This design was run with modified .lib files in place of the original ASAP7 PDK's. Gate delays, capacitances and power were changed (see the excerpt below), so these are not the results of the original ASAP7. The PDK's .lef, .gds and wire RC files are unchanged.

$ cat src/rtl/sensor_conditioner_if.sv
// Signal bundle between the loop-detector front end and the light controller:
// raw loop inputs and counter clear in, conditioned demand, arrivals and counts out.
interface sensor_conditioner_if #(
  parameter int CNT_WIDTH = 8
);
  logic                 main_loop_raw;
  logic                 side_loop_raw;
  logic                 count_clr;
  logic                 main_sensor;
  logic                 side_sensor;
  logic                 main_arrival;
  logic                 side_arrival;
  logic [CNT_WIDTH-1:0] main_count;
  logic [CNT_WIDTH-1:0] side_count;

  modport master (
    output main_loop_raw, side_loop_raw, count_clr,
    input  main_sensor, side_sensor, main_arrival, side_arrival, main_count, side_count
  );

  modport slave (
    input  main_loop_raw, side_loop_raw, count_clr,
    output main_sensor, side_sensor, main_arrival, side_arrival, main_count, side_count
  );
endinterface

$ cat src/rtl/sensor_conditioner.sv
// Two independent loop-detector channels: synchronize, debounce, extend presence
// with a hold timer, and count vehicle arrivals with saturation.
module sensor_conditioner #(
  parameter int DEBOUNCE_CYCLES = 4,
  parameter int HOLD_CYCLES     = 5,
  parameter int CNT_WIDTH       = 8
) (
  input  logic                 clk,
  input  logic                 rst,
  sensor_conditioner_if.slave  bus
);

  localparam logic [3:0]           DB_LAST   = 4'(DEBOUNCE_CYCLES - 1);
  localparam logic [4:0]           HOLD_LOAD = 5'(HOLD_CYCLES);
  localparam logic [CNT_WIDTH-1:0] CNT_MAX   = '1;
  localparam logic [CNT_WIDTH-1:0] CNT_ONE   = CNT_WIDTH'(1);

  // Channel 0 is the main road, channel 1 the side road; nothing is shared.
  for (genvar c = 0; c < 2; c++) begin : g_ch
    logic                 raw;
    logic                 sync1, sync2;
    logic                 db, db_next;
    logic [3:0]           db_cnt, db_cnt_next;
    logic [4:0]           hold_cnt, hold_next;
    logic                 rise, fall;
    logic                 sensor, arrival;
    logic [CNT_WIDTH-1:0] count, count_next;

    assign raw = (c == 0) ? bus.main_loop_raw : bus.side_loop_raw;

    // NOTE: every always_comb output gets a default first, so no path can infer a latch.
    always_comb begin
      db_next     = db;
      db_cnt_next = '0;
      if (sync2 != db) begin
        if (db_cnt == DB_LAST) db_next     = ~db;
        else                   db_cnt_next = db_cnt + 4'd1;
      end

      rise = db_next & ~db;
      fall = ~db_next & db;

      hold_next = hold_cnt;
      if (rise)                 hold_next = '0;
      else if (fall)            hold_next = HOLD_LOAD;
      else if (hold_cnt != '0)  hold_next = hold_cnt - 5'd1;

      // A clear on the arrival edge still records that arrival.
      count_next = count;
      if (bus.count_clr)                 count_next = rise ? CNT_ONE : '0;
      else if (rise && count != CNT_MAX) count_next = count + CNT_ONE;
    end

    // NOTE: every flop, counters included, clears asynchronously so a reset
    // mid-debounce or mid-hold leaves no residue and the next rise pays full latency.
    always_ff @(posedge clk or posedge rst) begin
      if (rst) begin
        sync1    <= 1'b0;
        sync2    <= 1'b0;
        db       <= 1'b0;
        db_cnt   <= '0;
        hold_cnt <= '0;
        sensor   <= 1'b0;
        arrival  <= 1'b0;
        count    <= '0;
      end else begin
        // NOTE: non-blocking assignments so every flop samples pre-edge values.
        sync1    <= raw;
        sync2    <= sync1;
        db       <= db_next;
        db_cnt   <= db_cnt_next;
        hold_cnt <= hold_next;
        sensor   <= db_next | (hold_next != '0);
        arrival  <= rise;
        count    <= count_next;
      end
    end
  end

  assign bus.main_sensor  = g_ch[0].sensor;
  assign bus.main_arrival = g_ch[0].arrival;
  assign bus.main_count   = g_ch[0].count;
  assign bus.side_sensor  = g_ch[1].sensor;
  assign bus.side_arrival = g_ch[1].arrival;
  assign bus.side_count   = g_ch[1].count;

endmodule

$ cat src/flat_wrapper.sv
// flat-port wrapper written by rule: the top's interface ports become plain ports
module sensor_conditioner_flat 
#(
  parameter int DEBOUNCE_CYCLES = 4,
  parameter int HOLD_CYCLES     = 5,
  parameter int CNT_WIDTH       = 8
)
  (clk, rst, bus_main_loop_raw, bus_side_loop_raw, bus_count_clr, bus_main_sensor, bus_side_sensor, bus_main_arrival, bus_side_arrival, bus_main_count, bus_side_count);
  sensor_conditioner_if #(.CNT_WIDTH(CNT_WIDTH)) bus_i ();
  input  logic clk;
  input  logic rst;
  input wire logic [$bits(bus_i.main_loop_raw)-1:0] bus_main_loop_raw;
  input wire logic [$bits(bus_i.side_loop_raw)-1:0] bus_side_loop_raw;
  input wire logic [$bits(bus_i.count_clr)-1:0] bus_count_clr;
  output wire logic [$bits(bus_i.main_sensor)-1:0] bus_main_sensor;
  output wire logic [$bits(bus_i.side_sensor)-1:0] bus_side_sensor;
  output wire logic [$bits(bus_i.main_arrival)-1:0] bus_main_arrival;
  output wire logic [$bits(bus_i.side_arrival)-1:0] bus_side_arrival;
  output wire logic [$bits(bus_i.main_count)-1:0] bus_main_count;
  output wire logic [$bits(bus_i.side_count)-1:0] bus_side_count;
  assign bus_i.main_loop_raw = bus_main_loop_raw;
  assign bus_i.side_loop_raw = bus_side_loop_raw;
  assign bus_i.count_clr = bus_count_clr;
  assign bus_main_sensor = bus_i.main_sensor;
  assign bus_side_sensor = bus_i.side_sensor;
  assign bus_main_arrival = bus_i.main_arrival;
  assign bus_side_arrival = bus_i.side_arrival;
  assign bus_main_count = bus_i.main_count;
  assign bus_side_count = bus_i.side_count;
  sensor_conditioner #(.DEBOUNCE_CYCLES(DEBOUNCE_CYCLES), .HOLD_CYCLES(HOLD_CYCLES), .CNT_WIDTH(CNT_WIDTH)) u_core (.clk(clk), .rst(rst), .bus(bus_i));
endmodule
$ cat config.mk
export PLATFORM = asap7
export DESIGN_NAME = sensor_conditioner_flat
export DESIGN_NICKNAME = d
export VERILOG_FILES = /design/src/rtl/sensor_conditioner_if.sv /design/src/rtl/sensor_conditioner.sv /design/src/flat_wrapper.sv
export SDC_FILE = /design/constraint.sdc
export NUM_CORES = 1
export LEC_CHECK = 0
export BUFFER_PORTS_ARGS = -buffer_cell BUFx2_ASAP7_75t_R
export CELL_PAD_IN_SITES_DETAIL_PLACEMENT = 0
export CELL_PAD_IN_SITES_GLOBAL_PLACEMENT = 1
export CORE_ASPECT_RATIO = 1.75
export CORE_MARGIN = 1.2
export CORE_UTILIZATION = 52
export CORNER = WC
export CTS_CLUSTER_SIZE = 24
export DETAILED_ROUTE_END_ITERATION = 8
export HOLD_SLACK_MARGIN = 6.0
export PLACE_DENSITY = 0.95
export SETUP_SLACK_MARGIN = 15.0
export SYNTH_ARGS = -nofsm -noshare
export SYNTH_HDL_FRONTEND = slang
export SYNTH_SLANG_ARGS = --single-unit
export WC_NLDM_LIB_FILES = /design/modified/asap7sc7p5t_AO_RVT_SS_nldm_211120.lib /design/modified/asap7sc7p5t_INVBUF_RVT_SS_nldm_220122.lib /design/modified/asap7sc7p5t_OA_RVT_SS_nldm_211120.lib /design/modified/asap7sc7p5t_SIMPLE_RVT_SS_nldm_211120.lib /design/modified/asap7sc7p5t_SEQ_RVT_SS_nldm_220123.lib
$ cat constraint.sdc
# times in ps, capacitances in fF
create_clock -name clk -period 890 [get_ports clk]
set_input_delay 89 -clock clk [delete_from_list [all_inputs] [get_ports clk]]
set_output_delay 89 -clock clk [all_outputs]
set_load 0.5 [all_outputs]
$ cat asap7_excerpts/config.mk
# Excerpt of asap7/config.mk
# The design's config.mk overrides what is set with ?=.
export DONT_USE_CELLS          = *x1p*_ASAP7* *xp*_ASAP7*
export DONT_USE_CELLS          += SDF* ICG*
export MIN_ROUTING_LAYER       ?= M2
export MIN_CLK_ROUTING_LAYER   ?= M4
export MAX_ROUTING_LAYER       ?= M7
$ cat asap7_excerpts/tech.lef
# Excerpt of asap7/lef/asap7_tech_1x_201209.lef
LAYER M2
  TYPE ROUTING ;
  DIRECTION HORIZONTAL ;
  WIDTH 0.018 ;
  PITCH 0.045 0.036 ;
END M2
LAYER M3
  TYPE ROUTING ;
  DIRECTION VERTICAL ;
  PITCH 0.036 ;
  WIDTH 0.018 ;
END M3
LAYER M4
  TYPE ROUTING ;
  DIRECTION HORIZONTAL ;
  PITCH 0.048 ;
  WIDTH 0.024 ;
END M4
LAYER M5
  TYPE ROUTING ;
  DIRECTION VERTICAL ;
  PITCH 0.048 ;
  WIDTH 0.024 ;
END M5
LAYER M6
  TYPE ROUTING ;
  DIRECTION HORIZONTAL ;
  PITCH 0.064 ;
  WIDTH 0.032 ;
END M6
LAYER M7
  TYPE ROUTING ;
  DIRECTION VERTICAL ;
  PITCH 0.064 ;
  WIDTH 0.032 ;
  TYPE ROUTING ;
  DIRECTION VERTICAL ;
END M7
# Excerpt of asap7/lef/asap7sc7p5t_28_R_1x_220121a.lef
SITE asap7sc7p5t
  CLASS CORE ;
  SIZE 0.054 BY 0.270 ;
END asap7sc7p5t
$ cat asap7_excerpts/setRC.tcl
# Excerpt of asap7/setRC.tcl
# Resistance in kohm and capacitance in fF, per um of wire. Final timing uses extracted values instead.
set_layer_rc -layer M2 -resistance 4.62311E-02 -capacitance 1.84542E-01
set_layer_rc -layer M3 -resistance 3.63251E-02 -capacitance 1.53955E-01
set_layer_rc -layer M4 -resistance 2.03083E-02 -capacitance 1.89434E-01
set_layer_rc -layer M5 -resistance 1.93005E-02 -capacitance 1.71593E-01
set_layer_rc -layer M6 -resistance 1.18619E-02 -capacitance 1.76146E-01
set_layer_rc -layer M7 -resistance 1.25311E-02 -capacitance 1.47030E-01
set_wire_rc -signal -resistance 3.23151E-02 -capacitance 1.73323E-01
set_wire_rc -clock -resistance 5.13971E-02 -capacitance 1.44549E-01
$ cat asap7_excerpts/modified/cells.lib
/* Modified .lib (not the original ASAP7 values) */
/* Excerpt of the modified library that the flow read. It holds, for a selection of cell families,
   the type with the most total area after synthesis of the first run. It also covers part of the
   worst setup path after layout of the first run. Some of that path's arcs have their delay table,
   with only the index points near the path's slews and loads. Of an arc's conditions, only those
   that set its delay on the path are kept. Further tables are examples, with their first few index
   points only. Units and nominal conditions, the same in each file, are given once. Everything else
   is left out. */
/* /design/modified/asap7sc7p5t_AO_RVT_SS_nldm_211120.lib (modified) */
library (asap7sc7p5t_AO_RVT_SS_nldm_211120) {
  delay_model : table_lookup;
  capacitive_load_unit (1,ff);
  leakage_power_unit : "1pW";
  time_unit : "1ps";
  voltage_unit : "1V";
  nom_voltage : 0.63;
  lu_table_template (delay_template_7x7_x1) {
    variable_1 : input_net_transition;
    variable_2 : total_output_net_capacitance;
  }
  cell (AO21x1_ASAP7_75t_R) {
    area : 0.08748;
    pin (Y) {
      direction : output;
      function : "(A1 * A2) + (B)";
      max_capacitance : 46.08;
      timing () {
        related_pin : "B";
        timing_sense : positive_unate;
        timing_type : combinational;
        when : "(!A1 * A2)";
        cell_fall (delay_template_7x7_x1) {
          index_1 ("10, 20, 40, 80");
          index_2 ("0.72, 1.44");
          values ( \
            "35.4866, 40.5241", \
            "38.0418, 43.0918", \
            "43.1721, 48.2248", \
            "50.5762, 55.9952" \
          );
        }
      }
    }
    pin (A1) {
      direction : input;
      capacitance : 0.596827;
    }
    pin (A2) {
      direction : input;
      capacitance : 0.612772;
    }
    pin (B) {
      direction : input;
      capacitance : 0.613804;
    }
  }
  cell (AO31x2_ASAP7_75t_R) {
    area : 0.23328;
    leakage_power () {
      value : 1467.37;
    }
    pin (Y) {
      direction : output;
      function : "(A1 * A2 * A3) + (B)";
      max_capacitance : 92.16;
    }
    pin (A1) {
      direction : input;
      capacitance : 1.18883;
    }
    pin (A2) {
      direction : input;
      capacitance : 1.10456;
    }
    pin (A3) {
      direction : input;
      capacitance : 1.09374;
    }
    pin (B) {
      direction : input;
      capacitance : 0.996695;
    }
  }
}
/* /design/modified/asap7sc7p5t_INVBUF_RVT_SS_nldm_220122.lib (modified) */
library (asap7sc7p5t_INVBUF_RVT_SS_nldm_211120) {
  lu_table_template (delay_template_7x7_x1) {
    variable_1 : input_net_transition;
    variable_2 : total_output_net_capacitance;
  }
  power_lut_template (power_template_7x7_x1) {
    variable_1 : input_transition_time;
    variable_2 : total_output_net_capacitance;
  }
  cell (BUFx2_ASAP7_75t_R) {
    area : 0.0729;
    leakage_power () {
      value : 1301.27;
    }
    pin (Y) {
      direction : output;
      function : "A";
      max_capacitance : 92.16;
      timing () {
        related_pin : "A";
        timing_sense : positive_unate;
        timing_type : combinational;
        cell_rise (delay_template_7x7_x1) {
          index_1 ("5, 10, 20");
          index_2 ("1.44, 2.88, 5.76");
          values ( \
            "25.8715, 31.4871, 41.7273", \
            "27.8825, 33.5231, 43.658", \
            "31.6908, 37.2806, 47.5303" \
          );
        }
      }
    }
    pin (A) {
      direction : input;
      capacitance : 0.582475;
    }
  }
  cell (INVx1_ASAP7_75t_R) {
    area : 0.04374;
    leakage_power () {
      value : 643.514;
    }
    pin (Y) {
      direction : output;
      function : "!A";
      max_capacitance : 46.08;
      timing () {
        related_pin : "A";
        timing_sense : negative_unate;
        timing_type : combinational;
        cell_rise (delay_template_7x7_x1) {
          index_1 ("5, 10, 20");
          index_2 ("0.72, 1.44, 2.88");
          values ( \
            "10.5322, 15.5007, 25.3114", \
            "12.4078, 17.4106, 27.2326", \
            "16.1226, 21.2305, 31.0745" \
          );
        }
      }
      internal_power () {
        related_pin : "A";
        rise_power (power_template_7x7_x1) {
          index_1 ("5, 10, 20");
          index_2 ("0.72, 1.44, 2.88");
          values ( \
            "0.112178, 0.113909, 0.115141", \
            "0.108971, 0.111439, 0.11289", \
            "0.105297, 0.107003, 0.108822" \
          );
        }
      }
    }
    pin (A) {
      direction : input;
      capacitance : 0.578766;
    }
  }
}
/* /design/modified/asap7sc7p5t_OA_RVT_SS_nldm_211120.lib (modified) */
library (asap7sc7p5t_OA_RVT_SS_nldm_211120) {
  lu_table_template (delay_template_7x7_x1) {
    variable_1 : input_net_transition;
    variable_2 : total_output_net_capacitance;
  }
  cell (OA21x2_ASAP7_75t_R) {
    area : 0.10206;
    leakage_power () {
      value : 1771.93;
    }
    pin (Y) {
      direction : output;
      function : "(A1 * B) + (A2 * B)";
      max_capacitance : 92.16;
      timing () {
        related_pin : "A1";
        timing_sense : positive_unate;
        timing_type : combinational;
        cell_rise (delay_template_7x7_x1) {
          index_1 ("5, 10");
          index_2 ("1.44, 2.88");
          values ( \
            "41.3703, 49.3193", \
            "43.4679, 51.4279" \
          );
        }
      }
    }
    pin (A1) {
      direction : input;
      capacitance : 0.559175;
    }
    pin (A2) {
      direction : input;
      capacitance : 0.591787;
    }
    pin (B) {
      direction : input;
      capacitance : 0.579453;
    }
  }
}
/* /design/modified/asap7sc7p5t_SIMPLE_RVT_SS_nldm_211120.lib (modified) */
library (asap7sc7p5t_SIMPLE_RVT_SS_nldm_211120) {
  lu_table_template (delay_template_7x7_x1) {
    variable_1 : input_net_transition;
    variable_2 : total_output_net_capacitance;
  }
  power_lut_template (power_template_7x7_x1) {
    variable_1 : input_transition_time;
    variable_2 : total_output_net_capacitance;
  }
  cell (AND2x2_ASAP7_75t_R) {
    area : 0.08748;
    leakage_power () {
      value : 1648.68;
    }
    pin (Y) {
      direction : output;
      function : "(A * B)";
      max_capacitance : 92.16;
    }
    pin (A) {
      direction : input;
      capacitance : 0.510145;
    }
    pin (B) {
      direction : input;
      capacitance : 0.559042;
    }
  }
  cell (AND5x1_ASAP7_75t_R) {
    area : 0.11664;
    pin (Y) {
      direction : output;
      function : "(A * B * C * D * E)";
      max_capacitance : 368.64;
      timing () {
        related_pin : "E";
        timing_sense : positive_unate;
        timing_type : combinational;
        cell_fall (delay_template_7x7_x1) {
          index_1 ("80, 160");
          index_2 ("5.76, 11.52, 23.04");
          values ( \
            "105.532, 141.056, 211", \
            "129.07, 164.587, 234.615" \
          );
        }
      }
    }
    pin (A) {
      direction : input;
      capacitance : 0.548367;
    }
    pin (B) {
      direction : input;
      capacitance : 0.493718;
    }
    pin (C) {
      direction : input;
      capacitance : 0.492209;
    }
    pin (D) {
      direction : input;
      capacitance : 0.49188;
    }
    pin (E) {
      direction : input;
      capacitance : 0.535223;
    }
  }
  cell (NAND2x1_ASAP7_75t_R) {
    area : 0.08748;
    leakage_power () {
      value : 734.328;
    }
    pin (Y) {
      direction : output;
      function : "(!A) + (!B)";
      max_capacitance : 46.08;
      timing () {
        related_pin : "A";
        timing_sense : negative_unate;
        timing_type : combinational;
        cell_rise (delay_template_7x7_x1) {
          index_1 ("5, 10, 20");
          index_2 ("0.72, 1.44");
          values ( \
            "12.8318, 16.9005", \
            "14.2412, 18.345", \
            "17.2739, 21.3527" \
          );
        }
      }
    }
    pin (A) {
      direction : input;
      capacitance : 0.906401;
    }
    pin (B) {
      direction : input;
      capacitance : 0.905955;
    }
  }
  cell (NOR2x1_ASAP7_75t_R) {
    area : 0.08748;
    leakage_power () {
      value : 649.214;
    }
    pin (Y) {
      direction : output;
      function : "(!A * !B)";
      max_capacitance : 46.08;
      timing () {
        related_pin : "A";
        timing_sense : negative_unate;
        timing_type : combinational;
        cell_rise (delay_template_7x7_x1) {
          index_1 ("5, 10, 20");
          index_2 ("0.72, 1.44, 2.88");
          values ( \
            "17.5703, 23.4294, 35.0198", \
            "19.6268, 25.5294, 37.1674", \
            "23.1868, 29.1335, 40.8423" \
          );
        }
      }
      internal_power () {
        related_pin : "B";
        rise_power (power_template_7x7_x1) {
          index_1 ("5, 10");
          index_2 ("0.72, 1.44");
          values ( \
            "0.291873, 0.29612", \
            "0.284047, 0.289142" \
          );
        }
      }
    }
    pin (A) {
      direction : input;
      capacitance : 0.987215;
    }
    pin (B) {
      direction : input;
      capacitance : 1.00344;
    }
  }
  cell (OR3x1_ASAP7_75t_R) {
    area : 0.08748;
    leakage_power () {
      value : 925.34;
    }
    pin (Y) {
      direction : output;
      function : "(A) + (B) + (C)";
      max_capacitance : 46.08;
    }
    pin (A) {
      direction : input;
      capacitance : 0.505245;
    }
    pin (B) {
      direction : input;
      capacitance : 0.470031;
    }
    pin (C) {
      direction : input;
      capacitance : 0.47051;
    }
  }
  cell (OR4x1_ASAP7_75t_R) {
    area : 0.10206;
    pin (Y) {
      direction : output;
      function : "(A) + (B) + (C) + (D)";
      max_capacitance : 46.08;
      timing () {
        related_pin : "A";
        timing_sense : positive_unate;
        timing_type : combinational;
        cell_fall (delay_template_7x7_x1) {
          index_1 ("80, 160, 320");
          index_2 ("2.88, 5.76");
          values ( \
            "121.74, 146.05", \
            "142.875, 168.026", \
            "174.428, 200.265" \
          );
        }
      }
    }
    pin (A) {
      direction : input;
      capacitance : 0.509669;
    }
    pin (B) {
      direction : input;
      capacitance : 0.46909;
    }
    pin (C) {
      direction : input;
      capacitance : 0.465385;
    }
    pin (D) {
      direction : input;
      capacitance : 0.48295;
    }
  }
  cell (OR5x1_ASAP7_75t_R) {
    area : 0.11664;
    pin (Y) {
      direction : output;
      function : "(A) + (B) + (C) + (D) + (E)";
      max_capacitance : 46.08;
      timing () {
        related_pin : "E";
        timing_sense : positive_unate;
        timing_type : combinational;
        cell_fall (delay_template_7x7_x1) {
          index_1 ("40, 80, 160");
          index_2 ("5.76, 11.52");
          values ( \
            "164.037, 208.894", \
            "171.486, 216.398", \
            "182.116, 227.431" \
          );
        }
      }
    }
    pin (A) {
      direction : input;
      capacitance : 0.444413;
    }
    pin (B) {
      direction : input;
      capacitance : 0.39996;
    }
    pin (C) {
      direction : input;
      capacitance : 0.398538;
    }
    pin (D) {
      direction : input;
      capacitance : 0.399716;
    }
    pin (E) {
      direction : input;
      capacitance : 0.433936;
    }
  }
  cell (TIEHIx1_ASAP7_75t_R) {
    area : 0.04374;
    leakage_power () {
      value : 1.08338;
    }
    pin (H) {
      direction : output;
      function : "1";
    }
  }
  cell (XNOR2x2_ASAP7_75t_R) {
    area : 0.16038;
    leakage_power () {
      value : 2886.36;
    }
    pin (Y) {
      direction : output;
      function : "(A * B) + (!A * !B)";
      max_capacitance : 92.16;
      timing () {
        related_pin : "A";
        timing_sense : positive_unate;
        timing_type : combinational;
        when : "B";
        cell_rise (delay_template_7x7_x1) {
          index_1 ("5, 10, 20");
          index_2 ("1.44, 2.88, 5.76");
          values ( \
            "31.2591, 37.028, 46.9956", \
            "32.5564, 38.3273, 48.2959", \
            "35.1132, 40.8736, 50.8453" \
          );
        }
      }
    }
    pin (A) {
      direction : input;
      capacitance : 1.09165;
    }
    pin (B) {
      direction : input;
      capacitance : 1.03914;
    }
  }
}
/* /design/modified/asap7sc7p5t_SEQ_RVT_SS_nldm_220123.lib (modified) */
library (asap7sc7p5t_SEQ_RVT_SS_nldm_220123) {
  lu_table_template (delay_template_7x7) {
    variable_1 : input_net_transition;
    variable_2 : total_output_net_capacitance;
  }
  power_lut_template (passive_power_template_7x1) {
    variable_1 : input_transition_time;
  }
  cell (DFFASRHQNx1_ASAP7_75t_R) {
    area : 0.37908;
    leakage_power () {
      value : 2522.77;
    }
    pin (QN) {
      direction : output;
      function : "IQN";
      max_capacitance : 46.08;
      timing () {
        related_pin : "CLK";
        timing_sense : non_unate;
        timing_type : rising_edge;
        cell_fall (delay_template_7x7) {
          index_1 ("40, 80");
          index_2 ("2.88, 5.76");
          values ( \
            "132.636, 156.041", \
            "145.236, 168.665" \
          );
        }
      }
    }
    pin (CLK) {
      direction : input;
      capacitance : 0.447001;
      internal_power () {
        when : "(!D * !RESETN * !SETN * !QN)";
        rise_power (passive_power_template_7x1) {
          index_1 ("5, 10");
          values ( \
            "0.343874, 0.341328" \
          );
        }
      }
    }
    pin (D) {
      direction : input;
      capacitance : 0.543645;
    }
    pin (RESETN) {
      direction : input;
      capacitance : 0.725146;
    }
    pin (SETN) {
      direction : input;
      capacitance : 1.0572;
    }
    ff (IQN,IQNN) {
      clear : "!SETN";
      clocked_on : "CLK";
      next_state : "!D";
      preset : "!RESETN";
    }
  }
}
Results with the modified .lib:
======== The excerpt's cells in the synthesized netlist of the first run ========
cells by type
  library cell      count  total area (µm²)
  DFFASRHQNx1       44     16.680
  NOR2x1            19     1.662
  INVx1             35     1.531
  AO31x2            6      1.400
  AND2x2            14     1.225
  OR3x1             11     0.962
  OR4x1             8      0.816
  XNOR2x2           5      0.802
  NAND2x1           8      0.700
  OA21x2            6      0.612
  AND5x1            5      0.583
  AO21x1            6      0.525
  BUFx2             7      0.510
  OR5x1             4      0.467
  TIEHIx1           1      0.044
  other types (15)  52     5.934
  total             231    34.453

======== Worst setup path after layout of the first run, arc by arc ========
With extracted wires. A load is pins plus wire; the timer also models wire resistance, so a delay can differ from the table's value at that load.
start of the path
  kind .................................... reg2reg
  launch clock arrival .................... 89.6 ps
arc by arc
  library cell  arc      transitions  wire delay to the input (ps)  input transition (ps)  fanout  load capacitance (fF)  cell delay (ps)
  DFFASRHQNx1   CLK->QN  rise->fall   0.0                           63.5                   7       5.34                   159.8
  OR4x1         A->Y     fall->fall   0.4                           97.8                   6       4.02                   135.9
  OR5x1         E->Y     fall->fall   0.5                           85.1                   7       6.18                   175.2
  AND5x1        E->Y     fall->fall   0.2                           122.2                  1       0.72                   86.9
  AO21x1        B->Y     fall->fall   0.1                           20.2                   1       0.60                   37.2
at the end point
  arrival time ............................ 685.8 ps
  required time ........................... 988.3 ps
  slack ................................... 302.5 ps

Results with the modified .lib:
==> flow_summary.ini, run 1 <==
[sta]
timing.slew.headroom_pct = 24.4
tns_ps = 0
fmax_mhz = 1700
finalCritPeriodShare_pct = 66.0
rsz0062_at_grt = no
fin_crit_ps = 588
clock-skew-final_ps = 8.36
setup_viol = 0
slew_violations = 0
hold_viol_final = 0
tightest_slew_ps = 242

[grt]
grt_usage_pct = 6.44
grt_pass1_vias = 2191
grt_max_degree = 34
grt_pass1_wl_um = 969
overflow = 0

[cts]
clk_latency_ps = 90
clockBufferDepth = 2
cts_tree = built
root_buffer = BUFx2
numCtsBuffers = 5
path_clk_slew_ps = 64
cts.sinks = 44
h-tree-depth = 2

[layout]
fin_nets = 308
final_cell_mix = DFFASRHQNx1, TIEHIx1, INVx1
final_area_um2 = 40.8
drive_above_1_share_pct = 27.0
syn2layout_area_growth_pct = 18.5
diodes = 0

[synthesis]
synth_cell_type_count = 30
synth_area_um2 = 34.5
synth_warnings = 1
synth_seq_cells = 44
ys_seq_area_share_pct = 48.4
avgSynthCellArea_um2 = 0.149
postSynthCellCount = 231

[floorplanning]
io_pins = 25
start_util_pct = 53.6
die_height_um = 13.2
die-area_um2 = 113
rows = 39
die_w_um = 8.55
coreArea_um2 = 64.3

[setup_path]
critPathKind = reg -> reg
required_ps = 988
worst-path-max-fanout = 7
crit_family = simple AND/OR/NAND/NOR gates
endpoint_kind = register
reg2reg_slack_ps = 302
rr_endpoint = u_core.bus.main_count[4]
cp_cell_sequence = OR4x1 > OR5x1 > AND5x1 > AO21x1
ff2ff_path_depth = 4
r2r_start = u_core.bus.main_count[0]
worstSetupStartpointType = register
crit_slowest_cell = OR5x1
timing.critical_path.buf_inv = 0
cp_data_arrival_time_ps = 686
slowest_delay_ps = 175

[route]
dr.first_iter.drc_count = 29
vias_per_cell = 5.98
drtPass1Iterations = 2
totalWireLength_um = 566
ant_nets = 0
drc = 0
vias = 2285
wl_per_cell_um = 1.48

[power]
cellPowerDensity_nw_per_um2 = 4300
power_switching_mw = 0.0491
cellLeakagePower_nw = 253
p_int_mw = 0.126
swShare_pct = 27.9
combPwrFrac_pct = 36.0
ir_drop_v = 0.00129
pwr-share-clk_pct = 14.8
pwr-share-seq_pct = 49.2

[place]
io_buffer_count = 24
place_hpwl_um = 416
place_area_um2 = 39.8
place.gp.congestion = 0.475

[outcome]
outcome = completed

[worst_hold_path]
hold_class = in -> async

[flow_run]
drv_cap = 0
## registers in the layout (all words and copies together), names as in the netlist
register and flops:
u_core.bus.side_arrival 1, u_core.bus.main_count 8, u_core.g_ch.db 2, u_core.bus.side_sensor 1
u_core.bus.main_arrival 1, u_core.g_ch.sync2 2, u_core.g_ch.hold_cnt 10, u_core.g_ch.sync1 2
u_core.bus.main_sensor 1, u_core.bus.side_count 8, u_core.g_ch.db_cnt 8
## metal layers
layer / vias to the layer above / track usage [%] / wire [um]
M3: 109 / 15.0 / 331
M2: 1272 / 11.6 / 178
M6: 0 / 0 / 0
M7: - / 0 / 0
M1: 883 / - / -
M5: 0 / 2.43 / 18
M4: 21 / 1.96 / 37
## area by class of cell
cell class / count / area [um^2]
clock buffer: 6 / 0.539
clock inverter: 2 / 0.0875
fill: 377 / 23.4
inverter: 37 / 1.66
multi-input combinational: 141 / 15.5
sequential: 44 / 16.7
tap: 78 / 2.27
tie: 44 / 1.92
timing repair buffer: 30 / 2.19
## cells in the mapped netlist
master / count / share of area, %
XNOR2x2: 5 / 2.3
OR3x1: 11 / 2.8
BUFx2: 7 / 1.5
AOI221x1: 1 / 0.59
AO22x1: 1 / 0.38
INVx2: 2 / 0.34
XOR2x2: 5 / 2.3
NAND2x1: 8 / 2.0
AO31x2: 6 / 4.1
OA21x2: 6 / 1.8
AOI21x1: 6 / 2.0
AND5x1: 5 / 1.7
NAND3x1: 2 / 0.93
NOR2x1: 19 / 4.8
INVx1: 35 / 4.4
AND3x1: 13 / 3.3
DFFASRHQNx1: 44 / 48
AO221x1: 3 / 1.3
TIEHIx1: 1 / 0.13
BUFx3: 1 / 0.25
AO21x1: 6 / 1.5
OAI21x1: 3 / 1.0
OR5x1: 4 / 1.4
OR2x2: 4 / 1.0
NOR3x1: 2 / 0.93
AND4x1: 5 / 1.5
AO32x1: 1 / 0.34
AND2x2: 14 / 3.6
OA211x2: 3 / 1.0
OR4x1: 8 / 2.4
## metrics by stage
| stage | instances | hold slack (ps) | power (mW) | util, % | worst slack [ps] |
|---|---|---|---|---|---|
| 2_1_floorplan | 274 | 67.5 | 0.144 | - | 365 |
| 3_3_place_gp | 369 | 77.5 | 0.150 | 62.0 | 314 |
| 3_5_place_dp | 369 | 78.8 | 0.151 | 62.0 | 305 |
| 4_1_cts | 380 | 9.66 | 0.176 | 63.3 | 307 |
| 5_1_grt | 382 | 18.7 | 0.181 | 63.6 | 292 |
| 6_report | 382 | 25.6 | 0.176 | 63.6 | 302 |
## how the worst max path moves through the flow
stage	from	endpoint	cells after the start
floorplan	u_core.bus.main_count[0]	u_core.bus.main_count[2]	5
global placement	u_core.bus.main_count[0]	u_core.bus.main_count[4]	4
detailed placement	u_core.bus.main_count[0]	u_core.bus.main_count[4]	4
CTS	u_core.bus.main_count[0]	u_core.bus.main_count[4]	4
global route	u_core.bus.main_count[0]	u_core.bus.main_count[4]	4
finish	u_core.bus.main_count[0]	u_core.bus.main_count[4]	4
## power groups by stage
| stage | Sequential (mW) | Combinational (mW) | Clock [mW] |
|---|---|---|---|
| floorplan | 0.0868 | 0.0576 | 0 |
| global placement | 0.0880 | 0.0623 | 0 |
| detailed placement | 0.0884 | 0.0627 | 0 |
| CTS | 0.0865 | 0.0633 | 0.0265 |
| global route | 0.0872 | 0.0659 | 0.0280 |
| finish | 0.0865 | 0.0632 | 0.0260 |
## cells by family (layout without fill, tap and decap cells)
family	after synthesis	in the layout	share of synthesized area (%)
simple gates	95	95	26.3
other cells	1	44	0.127
xor+xnor	10	10	4.66
compound gates	36	36	14.0
buf+inv	45	75	6.52
flops	44	44	48.4
## repair_timing
| item | 4_1_cts | 5_1_grt |
|---|---|---|
| resized for setup | 0 | 0 |
| hold buffers | 3 | 2 |
| endpoints found under the hold margin | 13 | 2 |
| setup buffers | 0 | 0 |
## worst register-to-register path, stage by stage (launching register included)
cell	delay, ps
DFFASRHQNx1	160
OR4x1	136
OR5x1	176
AND5x1	87
AO21x1	37
No activity file was read; power rests on OpenSTA's default activity.
==> run 2, diff against run 1 <==
ABC_AREA = 1   (was default)
CORE_UTILIZATION = 44   (was 52)
PLACE_DENSITY = 0.9   (was 0.95)
clock period = 530 ps   (was 890 ps; I/O delays follow)
Results with the modified .lib:
==> run 2 against run 1 <==
Net effect: synthesized cell count increased by 28%; first-iteration DRC count is 100% higher; register-to-register slack got worse by 240 ps; die area grew 28%; worst setup slack worse by 240 ps; utilization fell by 10 points; critical endpoint is now u_core.bus.side_count[4].
==> flow_summary.ini, run 2 <==
[synthesis]
synth.most_common_cell = NAND2x1
netlist.area_leader.share_pct = 41.9
synth.area.top_cells = DFFASRHQNx1, NAND2x1, NAND3x1, INVx1, NAND2x2
postSynthCellCount = 296
synth_warnings = 1
synth_area_um2 = 39.8
ys_top_cells_by_count = NAND2x1, INVx1, DFFASRHQNx1, NAND3x1, NOR2x1
ys_seq_area_share_pct = 41.9
synth_seq_cells = 44
yosys.area.top_type = DFFASRHQNx1
synth_cell_type_count = 29
avgSynthCellArea_um2 = 0.134
ys.flop_type = DFFASRHQNx1
synthArstFlopShare_pct = 100

[floorplanning]
start_util_pct = 45.0
rows = 46
die_height_um = 15.0
io_pins = 25
die_w_um = 9.59
die-area_um2 = 144
coreArea_um2 = 88.5

[layout]
diodes = 0
layout.cells.non_filler = 467
syn2layout_area_growth_pct = 18.8
layout_commonest_cell = NAND2x1
drive_above_1_share_pct = 20.8
top_register = u_core.g_ch.hold_cnt
fin_nets = 379
final_cell_mix = NAND2x1, INVx1, DFFASRHQNx1, TIEHIx1, BUFx2
largest_reg_flops = 10

[sta]
fin_crit_ps = 467
holdWs_ps = 9.86
tns_ps = 0
slew_violations = 0
rsz0062_at_grt = no
hold_viol_final = 0
timing.slew.headroom_pct = 34.5
finalCritPeriodShare_pct = 88.1
clock-skew-final_ps = 6.66
tightest_slew_ps = 209
fmax_mhz = 2140
setup_viol = 0

[grt]
grt_usage_pct = 5.55
overflow = 0
grt_max_degree = 24
grt_pass1_wl_mm = 1.03
grt_pass1_vias = 2425

[route]
wl_per_cell_um = 1.25
m2Wirelength_um = 191
vias_per_cell = 5.05
wl_m3_um = 345
top_layer_used = M5
vias = 2358
ant_nets = 0
drtPass1Iterations = 2
drc = 0
totalWireLength_um = 582
wl_m4_um = 25
dr.first_iter.drc_count = 58

[cts]
clk_latency_ps = 90
cts_tree = built
cts.sinks = 44
cts_setup_buffers = 0
clockBufferDepth = 2
cts_resized = 0
numCtsBuffers = 5
h-tree-depth = 2
path_clk_slew_ps = 42
root_buffer = BUFx4
cts-hold-fix-buffers = 5

[worst_hold_path]
hold_depth = 2
hp-start = bus_count_clr
hold_class = in -> reg

[power]
cellPowerDensity_nw_per_um2 = 7300
cellLeakagePower_nw = 292
ir_drop_v = 0.00180

[flow_run]
drv_cap = 0

[place]
place_hpwl_um = 458
place.gp.congestion = 0.487
io_buffer_count = 24
placed_cells = 454

[setup_path]
r2r_start = u_core.bus.side_count[0]
critPathKind = reg -> reg
cp-startpoint = u_core.bus.side_count[0]
worstSetupStartpointType = register
required_ps = 595
endpoint_kind = register
cp_data_arrival_time_ps = 533
worst-path-max-fanout = 8
ff2ff_path_depth = 8

[outcome]
outcome = completed
==> run 2: changes by cell type after synthesis, moves of 6 or more <==
| cell | delta |
|---|---|
| NOR2x1 | -6 |
| OR4x1 | -8 |
| NAND3x1 | +26 |
| NAND2x1 | +64 |
| AND3x1 | -9 |
| NAND2x2 | +9 |
| OR3x1 | -6 |
| AO31x2 | -6 |
| INVx1 | +30 |
| AND2x2 | -9 |
==> run 2: layer usage <==
metal	GRT usage [%]	vias up
M3	13.0	70
M1	-	985
M2	9.96	1283
M5	2.27	0
M4	1.37	20
M6	0	0
M7	0	-
==> run 2: worst paths after layout <==
kind / end / slack, ps
worst max register to register: u_core.bus.side_count[4] / 63
worst max-delay path: u_core.bus.side_count[4] / 63
min in group asynchronous: u_core.bus.side_count[2] / 18
worst min-delay path: u_core.bus.side_count[7] / 10
max in group asynchronous: u_core.g_ch[0].hold_cnt[0] / 360
worst min register to register: u_core.g_ch[1].sync2 / 74
==> run 2: report_power, final <==
| group | switching [mW] | internal [mW] |
|---|---|---|
| Sequential | 0.0180 | 0.133 |
| Combinational | 0.0711 | 0.0670 |
| Clock | 0.0251 | 0.0302 |
| Total | 0.114 | 0.231 |
==> run 2: area by class of cell <==
cell class	instances	area, um^2
inverters	73	3.44
well taps	92	2.68
multi-input cells	175	19.4
repair buffers	31	2.27
clock buffers	6	0.714
tie cells	44	1.92
fillers	486	41.3
flip-flops and latches	44	16.7
clock inverters	2	0.117
==> run 2: critical path: stages (launching register included) <==
cell	delay, ps
DFFASRHQNx1	138
NOR2x2	64
NAND3x1	48
NOR2x2	46
NAND3x1	34
NAND2x2	36
NAND2x2	38
NAND2x1	21
NAND2x1	15
==> run 2: cells by family (layout without fill, tap and decap cells) <==
family	after synthesis	after routing	synth area share (%)
and+or+nand+nor	145	145	39.8
DFF	44	44	41.9
other	1	44	0.110
xor gates and xnor gates	7	7	2.82
buffers and inverters	76	112	9.16
AOI/OAI and AO/OA	23	23	6.19
==> run 2: through the flow <==
step	setup WS [ps]	util (%)	instance area [um^2]	power, mW
after detailed placement	63.1	52.0	46.1	0.293
after global routing	38.7	53.4	47.3	0.359
final	62.9	53.4	47.3	0.345
after floorplan	95.0	-	41.7	0.278
after CTS	62.9	53.4	47.3	0.348
after global placement	66.0	52.0	46.1	0.292
==> run 3, diff against run 2 <==
CORE_UTILIZATION = 52   (was 44)
PLACE_DENSITY = 0.95   (was 0.9)
clock period = 580 ps   (was 530 ps; I/O delays follow)
Results with the modified .lib:
==> run 3 against run 2 <==
Net effect: sequential share of layout area is 0.35 points higher; total power is 9.0% lower; register-to-register slack better by 49 ps; sequential cell count stayed put; first-iteration DRC count is 40% lower; critical endpoint is now u_core.bus.side_count[2].
==> flow_summary.ini, run 3 (synthesized netlist as in run 2, its figures left out) <==
[outcome]
outcome = completed

[route]
drtPass1Iterations = 4
vias = 2366
wl_m3_um = 330
top_layer_used = M5
totalWireLength_um = 576
drc = 0
m2Wirelength_um = 191
vias_per_cell = 5.19
dr.first_iter.drc_count = 35
wl_per_cell_um = 1.26
ant_nets = 0
wl_m4_um = 35

[sta]
tightest_slew_ps = 241
rsz0062_at_grt = no
clock-skew-final_ps = 5.02
holdWs_ps = 13.8
finalCritPeriodShare_pct = 80.6
fin_crit_ps = 468
setup_viol = 0
hold_viol_final = 0
slew_violations = 0
timing.slew.headroom_pct = 24.8
fmax_mhz = 2140
tns_ps = 0

[floorplanning]
die_height_um = 14.0
die_w_um = 9.01
coreArea_um2 = 74.1
die-area_um2 = 126
rows = 42
start_util_pct = 53.7
io_pins = 25

[cts]
cts_tree = built
root_buffer = BUFx4
clockBufferDepth = 2
cts.sinks = 44
cts_setup_buffers = 0
clk_latency_ps = 89
numCtsBuffers = 5
h-tree-depth = 2
path_clk_slew_ps = 40

[power]
power_mw = 0.314
ir_drop_v = 0.00176
cellLeakagePower_nw = 289
cellPowerDensity_nw_per_um2 = 6710

[layout]
largest_reg_flops = 10
top_register = u_core.g_ch.hold_cnt
final_cell_mix = NAND2x1, INVx1, DFFASRHQNx1, TIEHIx1, BUFx2
layout_commonest_cell = NAND2x1
drive_above_1_share_pct = 20.2
final_area_um2 = 46.8
syn2layout_area_growth_pct = 17.6
fin_nets = 377
layout.cells.non_filler = 456
diodes = 0

[setup_path]
worstSetupStartpointType = register
required_ps = 645
worst-path-max-fanout = 8
endpoint_kind = register
cp_data_arrival_time_ps = 533
critPathKind = reg -> reg

[grt]
overflow = 0
grt_pass1_vias = 2368
grt_pass1_wl_um = 992
grt_usage_pct = 6.12
grt_max_degree = 34

[place]
place.gp.congestion = 0.476
place_area_um2 = 45.8
place_hpwl_um = 453
io_buffer_count = 24
placed_cells = 445

[worst_hold_path]
hold_class = in -> async

[flow_run]
drv_cap = 0
[run 3: final timing paths]
check	start	endpoint	slack [ps]	cells after the start
hold / removal	rst	u_core.bus.side_count[2]	14	2
setup reg to reg	u_core.bus.side_count[0]	u_core.bus.side_count[2]	112	8
min in group clk	bus_count_clr	u_core.bus.side_count[7]	14	2
max in group asynchronous	rst	u_core.g_ch[1].db_cnt[1]	400	3
setup / recovery	u_core.bus.side_count[0]	u_core.bus.side_count[2]	112	8
hold reg to reg	u_core.g_ch[1].sync1	u_core.g_ch[1].sync2	76	1
[run 3: critical path: stages, from the launching register on]
cell and delay [ps]:
DFFASRHQNx1 136, NOR2x2 62, NAND3x1 47, NOR2x2 46, NAND3x1 35, NAND2x2 36
NAND2x2 38, NAND2x1 23, NAND2x1 16
[run 3: timing repair]
action                                  CTS  global route
endpoints found under the setup margin    0             0
hold buffers                              4             0
endpoints found under the hold margin     2             0
resized for setup                         0             0
[run 3: layout make-up]
class	count	area, um^2
Clock buffer	6	0.714
Clock inverter	1	0.0437
Fill cell	429	27.3
Inverter	73	3.44
Multi-Input combinational cell	175	19.4
Sequential cell	44	16.7
Tap cell	84	2.45
Tie cell	44	1.92
Timing Repair Buffer	29	2.11
[run 3: stage by stage]
step | utilization (%) | setup slack (ps)
CTS | 63.2 | 111
global route | 63.2 | 91.5
floorplan | - | 145
finish | 63.2 | 112
global placement | 61.7 | 118
detailed placement | 61.7 | 110
[run 3: report_power, final]
part | internal (mW) | leakage, nW | total, mW | switching [mW]
clock | 0.0269 | 8.94 | 0.0493 | 0.0223
sequential | 0.122 | 58.8 | 0.138 | 0.0163
combinational | 0.0610 | 222 | 0.127 | 0.0653
total | 0.210 | 289 | 0.314 | 0.104
[run 3: layer usage]
layer | GRT usage [%] | up-vias
M1 | - | 980
M3 | 13.8 | 66
M7 | 0 | -
M6 | 0 | 0
M2 | 11.1 | 1303
M4 | 2.18 | 17
M5 | 2.54 | 0
